$ cat src/rtl/demux4_reg_if.sv
// Handshake/bus bundle for demux4_reg: one producer stream in, four held channels out.
// The master side drives stimulus and consumer readiness; the slave side is the demux.
interface demux4_reg_if #(
   parameter int unsigned WIDTH = 8
);
   logic [WIDTH-1:0] in_data;
   logic             in_valid;
   logic             in_ready;
   logic [1:0]       sel;
   logic             auto_sel;
   logic [1:0]       cur_tgt;
   logic [WIDTH-1:0] y0;
   logic [WIDTH-1:0] y1;
   logic [WIDTH-1:0] y2;
   logic [WIDTH-1:0] y3;
   logic [3:0]       y_valid;
   logic [3:0]       y_ready;

   modport master (
      output in_data, in_valid, sel, auto_sel, y_ready,
      input  in_ready, cur_tgt, y0, y1, y2, y3, y_valid
   );

   modport slave (
      input  in_data, in_valid, sel, auto_sel, y_ready,
      output in_ready, cur_tgt, y0, y1, y2, y3, y_valid
   );
endinterface

$ cat src/rtl/demux4_reg.sv
// Registered 1-to-4 demultiplexer: each channel owns a one-word holding register,
// steering is by sel or by a round-robin pointer that only advances on accepted words.
module demux4_reg #(
   parameter int unsigned WIDTH = 8
) (
   input logic          clk,
   input logic          rst_n,
   demux4_reg_if.slave  bus
);

   logic [3:0][WIDTH-1:0] data_q;
   logic [3:0][WIDTH-1:0] data_d;
   logic [3:0]            y_valid_q;
   logic [3:0]            y_valid_d;
   logic [1:0]            rr_ptr_q;
   logic [1:0]            rr_ptr_d;

   logic [1:0]            tgt;
   logic                  in_ready;
   logic                  accept;

   // Target is free if empty or being drained this cycle, giving 1 word/cycle pass-through.
   always_comb begin
      tgt      = bus.auto_sel ? rr_ptr_q : bus.sel;
      in_ready = ~y_valid_q[tgt] | bus.y_ready[tgt];
      accept   = bus.in_valid & in_ready;
   end

   always_comb begin
      data_d    = data_q;
      y_valid_d = y_valid_q & ~bus.y_ready;
      rr_ptr_d  = rr_ptr_q;
      if (accept) begin
         data_d[tgt]    = bus.in_data;
         y_valid_d[tgt] = 1'b1;
         if (bus.auto_sel) begin
            rr_ptr_d = rr_ptr_q + 2'd1;
         end
      end
   end

   always_ff @(posedge clk or negedge rst_n) begin
      if (!rst_n) begin
         data_q    <= '0;
         y_valid_q <= '0;
         rr_ptr_q  <= '0;
      end else begin
         data_q    <= data_d;
         y_valid_q <= y_valid_d;
         rr_ptr_q  <= rr_ptr_d;
      end
   end

   assign bus.in_ready = in_ready;
   assign bus.cur_tgt  = tgt;
   assign bus.y0       = data_q[0];
   assign bus.y1       = data_q[1];
   assign bus.y2       = data_q[2];
   assign bus.y3       = data_q[3];
   assign bus.y_valid  = y_valid_q;

endmodule

$ cat src/flat_wrapper.sv
// flat-port wrapper written by rule: the top's interface ports become plain ports
module demux4_reg_flat 
#(
   parameter int unsigned WIDTH = 8
)
  (clk, rst_n, bus_in_data, bus_in_valid, bus_sel, bus_auto_sel, bus_y_ready, bus_in_ready, bus_cur_tgt, bus_y0, bus_y1, bus_y2, bus_y3, bus_y_valid);
  demux4_reg_if #(.WIDTH(WIDTH)) bus_i ();
  input logic clk;
  input logic rst_n;
  input wire logic [$bits(bus_i.in_data)-1:0] bus_in_data;
  input wire logic [$bits(bus_i.in_valid)-1:0] bus_in_valid;
  input wire logic [$bits(bus_i.sel)-1:0] bus_sel;
  input wire logic [$bits(bus_i.auto_sel)-1:0] bus_auto_sel;
  input wire logic [$bits(bus_i.y_ready)-1:0] bus_y_ready;
  output wire logic [$bits(bus_i.in_ready)-1:0] bus_in_ready;
  output wire logic [$bits(bus_i.cur_tgt)-1:0] bus_cur_tgt;
  output wire logic [$bits(bus_i.y0)-1:0] bus_y0;
  output wire logic [$bits(bus_i.y1)-1:0] bus_y1;
  output wire logic [$bits(bus_i.y2)-1:0] bus_y2;
  output wire logic [$bits(bus_i.y3)-1:0] bus_y3;
  output wire logic [$bits(bus_i.y_valid)-1:0] bus_y_valid;
  assign bus_i.in_data = bus_in_data;
  assign bus_i.in_valid = bus_in_valid;
  assign bus_i.sel = bus_sel;
  assign bus_i.auto_sel = bus_auto_sel;
  assign bus_i.y_ready = bus_y_ready;
  assign bus_in_ready = bus_i.in_ready;
  assign bus_cur_tgt = bus_i.cur_tgt;
  assign bus_y0 = bus_i.y0;
  assign bus_y1 = bus_i.y1;
  assign bus_y2 = bus_i.y2;
  assign bus_y3 = bus_i.y3;
  assign bus_y_valid = bus_i.y_valid;
  demux4_reg #(.WIDTH(WIDTH)) u_core (.clk(clk), .rst_n(rst_n), .bus(bus_i));
endmodule
$ cat config.mk
export PLATFORM = ihp-sg13g2
export DESIGN_NAME = demux4_reg_flat
export DESIGN_NICKNAME = d
export VERILOG_FILES = /design/src/rtl/demux4_reg_if.sv /design/src/rtl/demux4_reg.sv /design/src/flat_wrapper.sv
export SDC_FILE = /design/constraint.sdc
export NUM_CORES = 1
export LEC_CHECK = 0
export BUFFER_PORTS_ARGS = -buffer_cell sg13g2_buf_2
export CAP_MARGIN = 5
export CORE_UTILIZATION = 25
export CTS_CLUSTER_SIZE = 5
export DETAILED_ROUTE_END_ITERATION = 6
export SYNTH_ARGS = -nofsm -noshare
export SYNTH_HDL_FRONTEND = slang
export SYNTH_SLANG_ARGS = --single-unit
$ cat constraint.sdc
create_clock -name clk -period 3.1 [get_ports clk]
set_input_delay 0.62 -clock clk [delete_from_list [all_inputs] [get_ports clk]]
set_output_delay 0.62 -clock clk [all_outputs]
set_load 0.02 [all_outputs]
==> results of run 1 <==
-- layer usage --
metal | share of wire, % | vias to the layer above | GRT usage (%)
Metal4 | 0.37 | 0 | 0
Metal3 | 49 | 6 | 7.39
Metal5 | 0 | - | 0
Metal1 | - | 523 | -
Metal2 | 50 | 464 | 10.2
-- stage by stage --
stage | setup slack [ns] | hold WS, ns | power [uW] | cells | util (%)
5_1_grt | 1.14 | 0.303 | 1920 | 172 | 32.4
3_5_place_dp | 1.16 | 0.271 | 1630 | 161 | 31.1
3_3_place_gp | 1.19 | 0.272 | 1630 | 161 | 31.1
2_1_floorplan | 1.32 | 0.256 | 1380 | 98 | -
4_1_cts | 1.18 | 0.285 | 1860 | 172 | 32.4
6_report | 1.18 | 0.282 | 1830 | 172 | 32.4
-- registers in the layout (all words and copies together) (netlist names) --
register            count
u_core.bus.y2           8
u_core.bus.y1           8
u_core.bus.y3           8
u_core.bus.y_valid      4
u_core.rr_ptr_q         2
u_core.bus.y0           8
-- power by group --
part	internal, uW	total [uW]	switching [uW]
Sequential	981	1060	81.7
Combinational	274	548	274
Clock	108	223	114
-- critical path, delay by kind of cell --
kind / cells / cell delay (ns)
multiplexers: 2 / 0.46
buffers and inverters: 3 / 0.22
-- worst min path at each step --
stage / to / slack (ns)
6_report: u_core.rr_ptr_q[1]$_DFFE_PN0P_ / 0.28
5_1_grt: u_core.rr_ptr_q[1]$_DFFE_PN0P_ / 0.30
4_1_cts: u_core.rr_ptr_q[1]$_DFFE_PN0P_ / 0.28
3_5_place_dp: u_core.rr_ptr_q[1]$_DFFE_PN0P_ / 0.27
3_3_place_gp: u_core.rr_ptr_q[1]$_DFFE_PN0P_ / 0.27
2_1_floorplan: u_core.rr_ptr_q[1]$_DFFE_PN0P_ / 0.26
-- layout by cell type (no fill, tap or decap) --
cell	instances
nand2b_1	3
nand4_1	2
nor2_1	1
buf_1	10
mux2_1	32
mux4_1	1
nor4_2	1
inv_1	5
or4_1	1
mux2_2	2
xnor2_1	1
dfrbpq_1	38
or2_2	1
xor2_1	1
nor2b_1	4
nand3b_1	1
nand3_1	1
buf_2	56
nand2_1	2
buf_4	9
-- Yosys cell counts --
cell type  number
buf_1           3
dfrbpq_1       38
inv_1           3
mux2_1         32
mux2_2          2
mux4_1          1
nand2_1         2
nand2b_1        3
nand3_1         1
nand3b_1        1
nand4_1         2
nor2_1          1
nor2b_1         4
nor4_2          1
or2_2           1
or4_1           1
xnor2_1         1
xor2_1          1
-- final cells by class --
type	count	area share [%]
repair buffers	66	16.8
clock inverters	2	0.314
flip-flops and latches	38	53.7
clock buffers	9	3.77
inverters	3	0.471
multi-input cells	54	24.9
-- kinds of logic after synthesis --
kind of cell	after synthesis
DFF	38
muxes	35
and+or+nand+nor	17
buffers and inverters	6
xor gates and xnor gates	2
==> results.sh, run 1 <==
export IMPL_path_class="input port to output pin"
export IMPL_cp_startpoint="bus_auto_sel"
export IMPL_status="finished clean"
export IMPL_setup_viol=0
export IMPL_period_minus_slack_ns=1.92
export IMPL_wl_metal4_um=22
export IMPL_p_leak_uw=0.468
export IMPL_wl_metal2_um=2960
export IMPL_startpoint_type="input port"
export IMPL_multiInputGateArea_um2=864
export IMPL_cts_buffer_depth=2
export IMPL_antenna_left=0
export IMPL_clk_pin_slew_ns=0.04
export IMPL_postCtsResizedCells=0
export IMPL_synth_area_per_cell_um2=28.2
export IMPL_yosys_area_share_simple_pct=6.37
export IMPL_overflow=0
export IMPL_timing_rr_start="u_core.rr_ptr_q[0]$_DFFE_PN0P_"
export IMPL_rsz0062_at_grt="false"
export IMPL_fin_area_um2=3460
export IMPL_clk_latency_ns=0.23
export IMPL_antenna_cells=0
export IMPL_drive_gt1_share_pct=40.1
export IMPL_maxSlewViolCount=0
export IMPL_synth_compound_area_share_pct=0
export IMPL_cts_tree="done"
export IMPL_synth_cells=98
export IMPL_fill_cells=702
export IMPL_cts_root_buf="buf_4"
export IMPL_synthMuxAreaShare_pct=23.8
export IMPL_drt_vias_per_instance=5.77
export IMPL_initial_utilization_pct=25.9
export IMPL_metal3_length_um=2920
export IMPL_netlist_area_um2=2760
export IMPL_postCtsSetupRepairBufs=0
export IMPL_gp_congestion=0.522
export IMPL_critPathRequiredTime_ns=2.48
export IMPL_core_area_um2=10700
export IMPL_critPathSlowestCell="mux4_1"
export IMPL_drcViolationCount=0
export IMPL_nets=190
export IMPL_ys_types=18
export IMPL_grt_start_max_net_pins=9
export IMPL_rows=27
export IMPL_port_buffer_count=56
export IMPL_cap_violations=0
export IMPL_end_kind="output pin"
export IMPL_synth_xor_area_share_pct=1.05
export IMPL_hold_violations=0
export IMPL_crit_fanout=5
export IMPL_dpl_cell_area_um2=3320
export IMPL_ctsHtreeMaxLevel=3
export IMPL_taps=0
export IMPL_cts_sinks=38
export IMPL_globalRouteTotalUtil_pct=4.31
export IMPL_worstHoldPathType="register to register"
export IMPL_seqCellArea_um2=1860
export IMPL_dr_pass1_iters=4
export IMPL_slowest_delay_ns=0.24
export IMPL_synth_comb_area_leader="multiplexers"
export IMPL_ios=57
export IMPL_dp_hpwl_um=4660
export IMPL_holdPathStages=1
export IMPL_area_delta_synth_final_pct=25.3
export IMPL_vdd_ir_drop_max_uv=3740
export IMPL_relSlewSlack_pct=80.1
export IMPL_cpMostUsedCell="buf_2"
export IMPL_die_w_um=140
export IMPL_die_y_um=140
export IMPL_tns_ns=0
export IMPL_rr_worst_depth=4
export IMPL_yosysSeqAreaShare_pct=67.4
export IMPL_via_count=993
export IMPL_dieArea_um2=19600
export IMPL_drt_wl_total_um=5900
export IMPL_grt_pass1_wl_um=8640
export IMPL_min_from="u_core.rr_ptr_q[1]$_DFFE_PN0P_"
export IMPL_wl_per_cell_um=34.3
export IMPL_r2r_setup_slack_ns=1.74
export IMPL_worst_pin_slew_ns=0.500
export IMPL_clock_fmax_mhz=521
export IMPL_post_route_period_util_pct=62.0
export IMPL_drtIter0Drc=34
export IMPL_grt_antenna_before_repair=0
export IMPL_arrival_ns=1.30
export IMPL_hold_buffers=0
export IMPL_synth_top_area_share_pct=67.4
export IMPL_rr_endpoint="u_core.bus.y3[7]$_DFFE_PN0P_"
export IMPL_ys_ff_latch=38
export IMPL_power_density_nw_per_um2=529
export IMPL_skew_ns=0.00455
export IMPL_synth_warning_count=1
export IMPL_cp_endpoint="bus_in_ready"
export IMPL_synthTopCellsByArea="dfrbpq_1, mux2_1, mux2_2"
export IMPL_fanout_violations=0
export IMPL_yosysTopAreaCell="dfrbpq_1"
export IMPL_cp_cell_sequence="buf_2 > mux2_2 > mux4_1 > inv_1 > buf_2"
export IMPL_cts_buffers=9
export IMPL_grt_pass1_vias=1123
export IMPL_synth_fp_nets=116
Power figures use the tool's default switching activity.
==> run 2, diff against run 1 <==
- clock period: 3.1 -> 1.7 ns (I/O delays scaled with it)
==> results.sh, run 2 (same netlist as run 1, synthesis figures left out) <==
export IMPL_drt_wl_total_um=5760
export IMPL_initial_utilization_pct=25.9
export IMPL_dieArea_um2=19600
export IMPL_area_delta_synth_final_pct=26.2
export IMPL_dp_hpwl_um=4560
export IMPL_power_density_nw_per_um2=954
export IMPL_seqCellArea_um2=1860
export IMPL_grt_pass1_wl_um=8370
export IMPL_r2r_setup_slack_ns=0.55
export IMPL_worstHoldPathType="register to register"
export IMPL_drtIter0Drc=64
export IMPL_rr_endpoint="u_core.bus.y1[4]$_DFFE_PN0P_"
export IMPL_slowest_delay_ns=0.25
export IMPL_critPathSlowestCell="mux4_1"
export IMPL_tns_ns=0
export IMPL_die_w_um=140
export IMPL_skew_ns=0.00809
export IMPL_dr_pass1_iters=3
export IMPL_relSlewSlack_pct=91.0
export IMPL_path_delay_family="multiplexers"
export IMPL_antenna_cells=0
export IMPL_rows=27
export IMPL_ctsHtreeMaxLevel=3
export IMPL_cts_sinks=38
export IMPL_port_buffer_count=56
export IMPL_clk_pin_slew_ns=0.05
export IMPL_fanout_violations=0
export IMPL_switchingPower_uw=838
export IMPL_fin_area_um2=3490
export IMPL_cts_root_buf="buf_4"
export IMPL_final_util_pct=32.7
export IMPL_grt_pass1_vias=1101
export IMPL_nets=193
export IMPL_grt_start_max_net_pins=9
export IMPL_maxSlewViolCount=0
export IMPL_arrival_ns=1.02
export IMPL_hold_violations=0
export IMPL_cts_buffers=9
export IMPL_core_area_um2=10700
export IMPL_wl_per_cell_um=32.9
export IMPL_cpMostUsedCell="buf_2"
export IMPL_clock_fmax_mhz=736
export IMPL_fill_cells=684
export IMPL_combPwrFrac_pct=30.3
export IMPL_vdd_ir_drop_max_uv=4960
export IMPL_p_leak_uw=0.472
export IMPL_postCtsSetupRepairBufs=0
export IMPL_drt_vias_per_instance=5.47
export IMPL_worst_path_buf_inv=3
export IMPL_final_common_cell="buf_2"
export IMPL_via_count=957
export IMPL_seq_power_share_pct=57.9
export IMPL_startpoint_type="input port"
export IMPL_final_cell_mix="buf_2, dfrbpq_1, mux2_1"
export IMPL_holdPathStages=1
export IMPL_status="finished clean"
export IMPL_cts_tree="done"
export IMPL_cap_violations=0
export IMPL_p_sw_share_pct=25.2
export IMPL_min_from="u_core.rr_ptr_q[1]$_DFFE_PN0P_"
export IMPL_cts_buffer_depth=2
export IMPL_crit_fanout=5
export IMPL_path_class="input port to output pin"
export IMPL_ios=57
export IMPL_grt_antenna_before_repair=0
export IMPL_dpl_cell_area_um2=3350
export IMPL_multiInputGateArea_um2=864
export IMPL_drcViolationCount=0
export IMPL_hold_buffers=0
export IMPL_internal_power_uw=2490
export IMPL_clk_latency_ns=0.23
export IMPL_critPathRequiredTime_ns=1.36
export IMPL_postCtsResizedCells=0
export IMPL_rr_worst_depth=5
export IMPL_clock_power_share_pct=11.9
export IMPL_period_minus_slack_ns=1.36
export IMPL_cp_cell_sequence="buf_2 > mux2_2 > mux4_1 > inv_1 > buf_2"
export IMPL_overflow=0
export IMPL_worst_pin_slew_ns=0.226
export IMPL_setup_viol=0
export IMPL_globalRouteTotalUtil_pct=4.26
export IMPL_drive_gt1_share_pct=40.0
export IMPL_taps=0
export IMPL_gp_congestion=0.518
export IMPL_timing_rr_start="u_core.rr_ptr_q[0]$_DFFE_PN0P_"
export IMPL_rsz0062_at_grt="false"
export IMPL_die_y_um=140
export IMPL_post_route_period_util_pct=79.9
export IMPL_end_kind="output pin"
export IMPL_holdPathEnd="u_core.rr_ptr_q[1]$_DFFE_PN0P_"
export IMPL_antenna_left=0
-- run 2: changes by cell type in the layout (fill, tap and decap cells not counted), sizes merged --
cell	delta
buf	+3
-- run 2: cell type report --
| type | count | area share (%) |
|---|---|---|
| clock inverters | 2 | 0.312 |
| clock buffers | 9 | 3.75 |
| multi-input cells | 54 | 24.8 |
| inverters | 3 | 0.468 |
| repair buffers | 69 | 17.3 |
| flip-flops and latches | 38 | 53.4 |
-- run 2: how the worst max path moves through the flow --
stage | start | endpoint | depth (start not counted)
3_3_place_gp | bus_auto_sel | u_core.bus.y1[3]$_DFFE_PN0P_ | 5
6_report | bus_auto_sel | bus_in_ready | 5
3_5_place_dp | bus_auto_sel | u_core.bus.y1[3]$_DFFE_PN0P_ | 5
2_1_floorplan | bus_auto_sel | u_core.bus.y0[0]$_DFFE_PN0P_ | 3
4_1_cts | bus_auto_sel | bus_in_ready | 5
5_1_grt | u_core.rr_ptr_q[0]$_DFFE_PN0P_ | bus_in_ready | 4
-- run 2: power by group through the flow --
stage	clock network, uW	logic, uW	registers [uW]
floorplan	0	358	2150
global placement	0	1010	1950
detailed placement	0	1030	1940
CTS	412	1030	1940
global route	448	1090	1970
finish	395	1010	1930
-- run 2: through the flow --
step / hold WS [ns] / power, uW / std cells / setup WS [ns]
final: 0.282 / 3330 / 175 / 0.342
after CTS: 0.289 / 3380 / 175 / 0.340
after global routing: 0.299 / 3500 / 175 / 0.295
after detailed placement: 0.276 / 2980 / 164 / 0.281
after global placement: 0.268 / 2970 / 164 / 0.328
after floorplan: 0.256 / 2510 / 98 / 0.400
-- run 2: worst reg2reg max path: stages, from the launching register on --
cell	delay, ns
dfrbpq_1	0.21
mux2_2	0.16
inv_1	0.06
or4_1	0.28
buf_1	0.17
mux2_1	0.16
-- run 2: metal layers --
metal | wire, um | global-route usage, % | vias to the layer above | share of wire, %
Metal1 | - | - | 534 | -
Metal2 | 2990 | 10.2 | 423 | 52
Metal3 | 2770 | 7.19 | 0 | 48
Metal4 | 0 | 0 | 0 | 0
Metal5 | 0 | 0 | - | 0
==> run 3, diff against run 2 <==
- ABC_AREA: default -> 1
- clock period: 1.7 -> 1.3 ns (I/O delays scaled with it)
==> results.sh, run 3 <==
export IMPL_status="complete, but fails checks"
export IMPL_violations="setup timing"
export IMPL_end_kind="output pin"
export IMPL_ios=57
export IMPL_slowest_delay_ns=0.20
export IMPL_final_util_pct=35.4
export IMPL_synth_fp_nets=222
export IMPL_globalRouteTotalUtil_pct=4.82
export IMPL_synth_warning_count=1
export IMPL_drcViolationCount=0
export IMPL_grt_start_max_net_pins=9
export IMPL_drtIter0Drc=104
export IMPL_die_y_um=152
export IMPL_dieArea_um2=23000
export IMPL_dpl_cell_area_um2=4130
export IMPL_power_density_nw_per_um2=1050
export IMPL_rows=30
export IMPL_synthMuxAreaShare_pct=0
export IMPL_fanout_violations=0
export IMPL_cp_cell_sequence="inv_2 > nand2_2 > nand2_2 > buf_1 > nand3_1 > nand2_1 > nor2_2 > nand2_2 > buf_2 > buf_8"
export IMPL_wl_metal4_um=314
export IMPL_synth_xor_area_share_pct=0
export IMPL_initial_utilization_pct=25.8
export IMPL_fin_area_um2=4660
export IMPL_yosys_area_share_simple_pct=34.9
export IMPL_nets=336
export IMPL_ys_flop_type="dfrbpq_1"
export IMPL_crit_fanout=5
export IMPL_ys_ff_latch=38
export IMPL_netlist_top_cells_count="nand2_1, dfrbpq_1, nand4_1"
export IMPL_rsz0062_at_grt="true"
export IMPL_area_delta_synth_final_pct=37.0
export IMPL_grt_pass1_wl_um=12300
export IMPL_clock_fmax_mhz=758
export IMPL_cts_sinks=38
export IMPL_cts_tree="done"
export IMPL_critPathRequiredTime_ns=1.04
export IMPL_period_minus_slack_ns=1.32
export IMPL_dp_cells=297
export IMPL_arrival_ns=1.06
export IMPL_finalWorstSetupSlack_ns=-0.0200
export IMPL_worstHoldPathType="input port to register"
export IMPL_core_area_um2=13200
export IMPL_fin_cells=318
export IMPL_grt_antenna_before_repair=0
export IMPL_synth_top_area_share_pct=54.7
export IMPL_timing_rr_start="u_core.rr_ptr_q[0]$_DFFE_PN0P_"
export IMPL_antenna_cells=0
export IMPL_post_route_period_util_pct=102
export IMPL_dr_pass1_iters=4
export IMPL_cap_violations=0
export IMPL_drt_vias_per_instance=5.47
export IMPL_min_from="bus_y_ready[0]"
export IMPL_yosysMostFrequentCell="nand2_1"
export IMPL_metal3_length_um=3360
export IMPL_worst_pin_slew_ns=0.234
export IMPL_relSlewSlack_pct=90.7
export IMPL_via_count=1740
export IMPL_maxSlewViolCount=0
export IMPL_gp_congestion=0.481
export IMPL_cts_root_buf="buf_4"
export IMPL_wl_per_cell_um=25.2
export IMPL_wl_metal2_um=4350
export IMPL_synth_comb_area_leader="simple AND/OR/NAND/NOR gates"
export IMPL_final_cell_mix="nand2_2, buf_2, buf_1"
export IMPL_vdd_ir_drop_max_uv=9090
export IMPL_synthTopCellsByArea="dfrbpq_1, nand2_1, nand4_1"
export IMPL_ys_types=17
export IMPL_setup_viol=2
export IMPL_startpoint_type="register"
export IMPL_cts_buffer_depth=2
export IMPL_timing_hold_ws_ns=0.175
export IMPL_p_leak_uw=0.559
export IMPL_drt_wl_total_um=8030
export IMPL_ctsHtreeMaxLevel=3
export IMPL_port_buffer_count=56
export IMPL_synth_compound_area_share_pct=1.07
export IMPL_netlist_area_um2=3400
export IMPL_cpMostUsedCell="nand2_2"
export IMPL_dp_hpwl_um=6110
export IMPL_skew_ns=0.00558
export IMPL_synth_area_per_cell_um2=16.7
export IMPL_path_class="register to output pin"
export IMPL_clk_pin_slew_ns=0.04
export IMPL_hold_violations=0
export IMPL_die_w_um=152
export IMPL_yosysTopAreaCell="dfrbpq_1"
export IMPL_cts_buffers=9
export IMPL_critPathSlowestCell="dfrbpq_2"
export IMPL_yosysSeqAreaShare_pct=54.7
export IMPL_drive_gt1_share_pct=50.3
export IMPL_overflow=0
export IMPL_grt_pass1_vias=1804
export IMPL_antenna_left=0
export IMPL_cp_startpoint="u_core.rr_ptr_q[1]$_DFFE_PN0P_"
export IMPL_clk_latency_ns=0.23
export IMPL_hold_buffers=0
export IMPL_taps=0
export IMPL_synth_cells=204
==> run 3: changes by cell type in the layout (fill, tap and decap cells not counted), moves of 4 or more <==
cell,change
buf_1,+28
buf_2,+7
buf_8,+11
inv_1,+6
mux2_1,-32
nand2_1,+18
nand2_2,+64
nand3_1,+8
nand4_1,+32
nor2_2,+5
o21ai_1,+4
==> run 3: cells by family (layout without fill, tap and decap cells) <==
group | Yosys count | after routing
buffers and inverters | 24 | 138
AO/OA/AOI/OAI | 4 | 4
AND/OR/NAND/NOR | 138 | 138
flip-flops | 38 | 38
==> run 3: per-stage QoR <==
step | setup TNS (ns) | power (uW) | setup slack (ns)
after global placement | -1.10 | 4030 | -0.0663
after detailed placement | -1.77 | 4050 | -0.0847
final | -0.0204 | 4870 | -0.0200
after global routing | -2.02 | 5170 | -0.136
after floorplan | 0 | 3380 | 0.0399
after CTS | -0.00415 | 4640 | -0.00415
==> run 3: layer usage <==
metal   global-route usage, %  vias up  share of wire, %
Metal4                      0        0               3.9
Metal3                   7.09       33                42
Metal1                      -      944                 -
Metal5                      0        -                 0
Metal2                   12.9      763                54
==> run 3: final timing paths <==
path,endpoint,slack (ns),cells after the start
setup reg to reg,u_core.bus.y0[3]$_DFFE_PN0P_,0,15
max in group asynchronous,u_core.bus.y_valid[0]$_DFF_PN0_,0.74,2
hold / removal,u_core.bus.y_valid[0]$_DFF_PN0_,0.17,2
hold reg to reg,u_core.bus.y2[1]$_DFFE_PN0P_,0.29,2
setup / recovery,bus_in_ready,-0.02,10
min in group asynchronous,u_core.bus.y1[1]$_DFFE_PN0P_,0.26,1
==> run 3: repair_timing <==
action	4_1_cts	5_1_grt
endpoints found under the setup margin	1	37
pin swaps	5	4
setup buffers	8	3
gates resized for setup	8	68
hold endpoints to repair	0	0
==> run 3: power by group <==
part / internal [uW] / total (uW) / switching, uW
logic: 820 / 1790 / 973
registers: 2320 / 2560 / 233
clock network: 258 / 523 / 265
==> run 3: layout make-up <==
| type | count | area (um^2) |
|---|---|---|
| Clock buffer | 9 | 131 |
| Clock inverter | 2 | 10.9 |
| Fill cell | 871 | 8510 |
| Inverter | 12 | 74.4 |
| Multi-Input combinational cell | 142 | 1450 |
| Sequential cell | 38 | 1870 |
| Timing Repair Buffer | 115 | 1130 |
==> run 3: critical path, delay by kind of cell (launching register included) <==
family        cells  cell delay (ns)
buf+inv           4             0.29
flops             1             0.20
simple gates      6             0.35
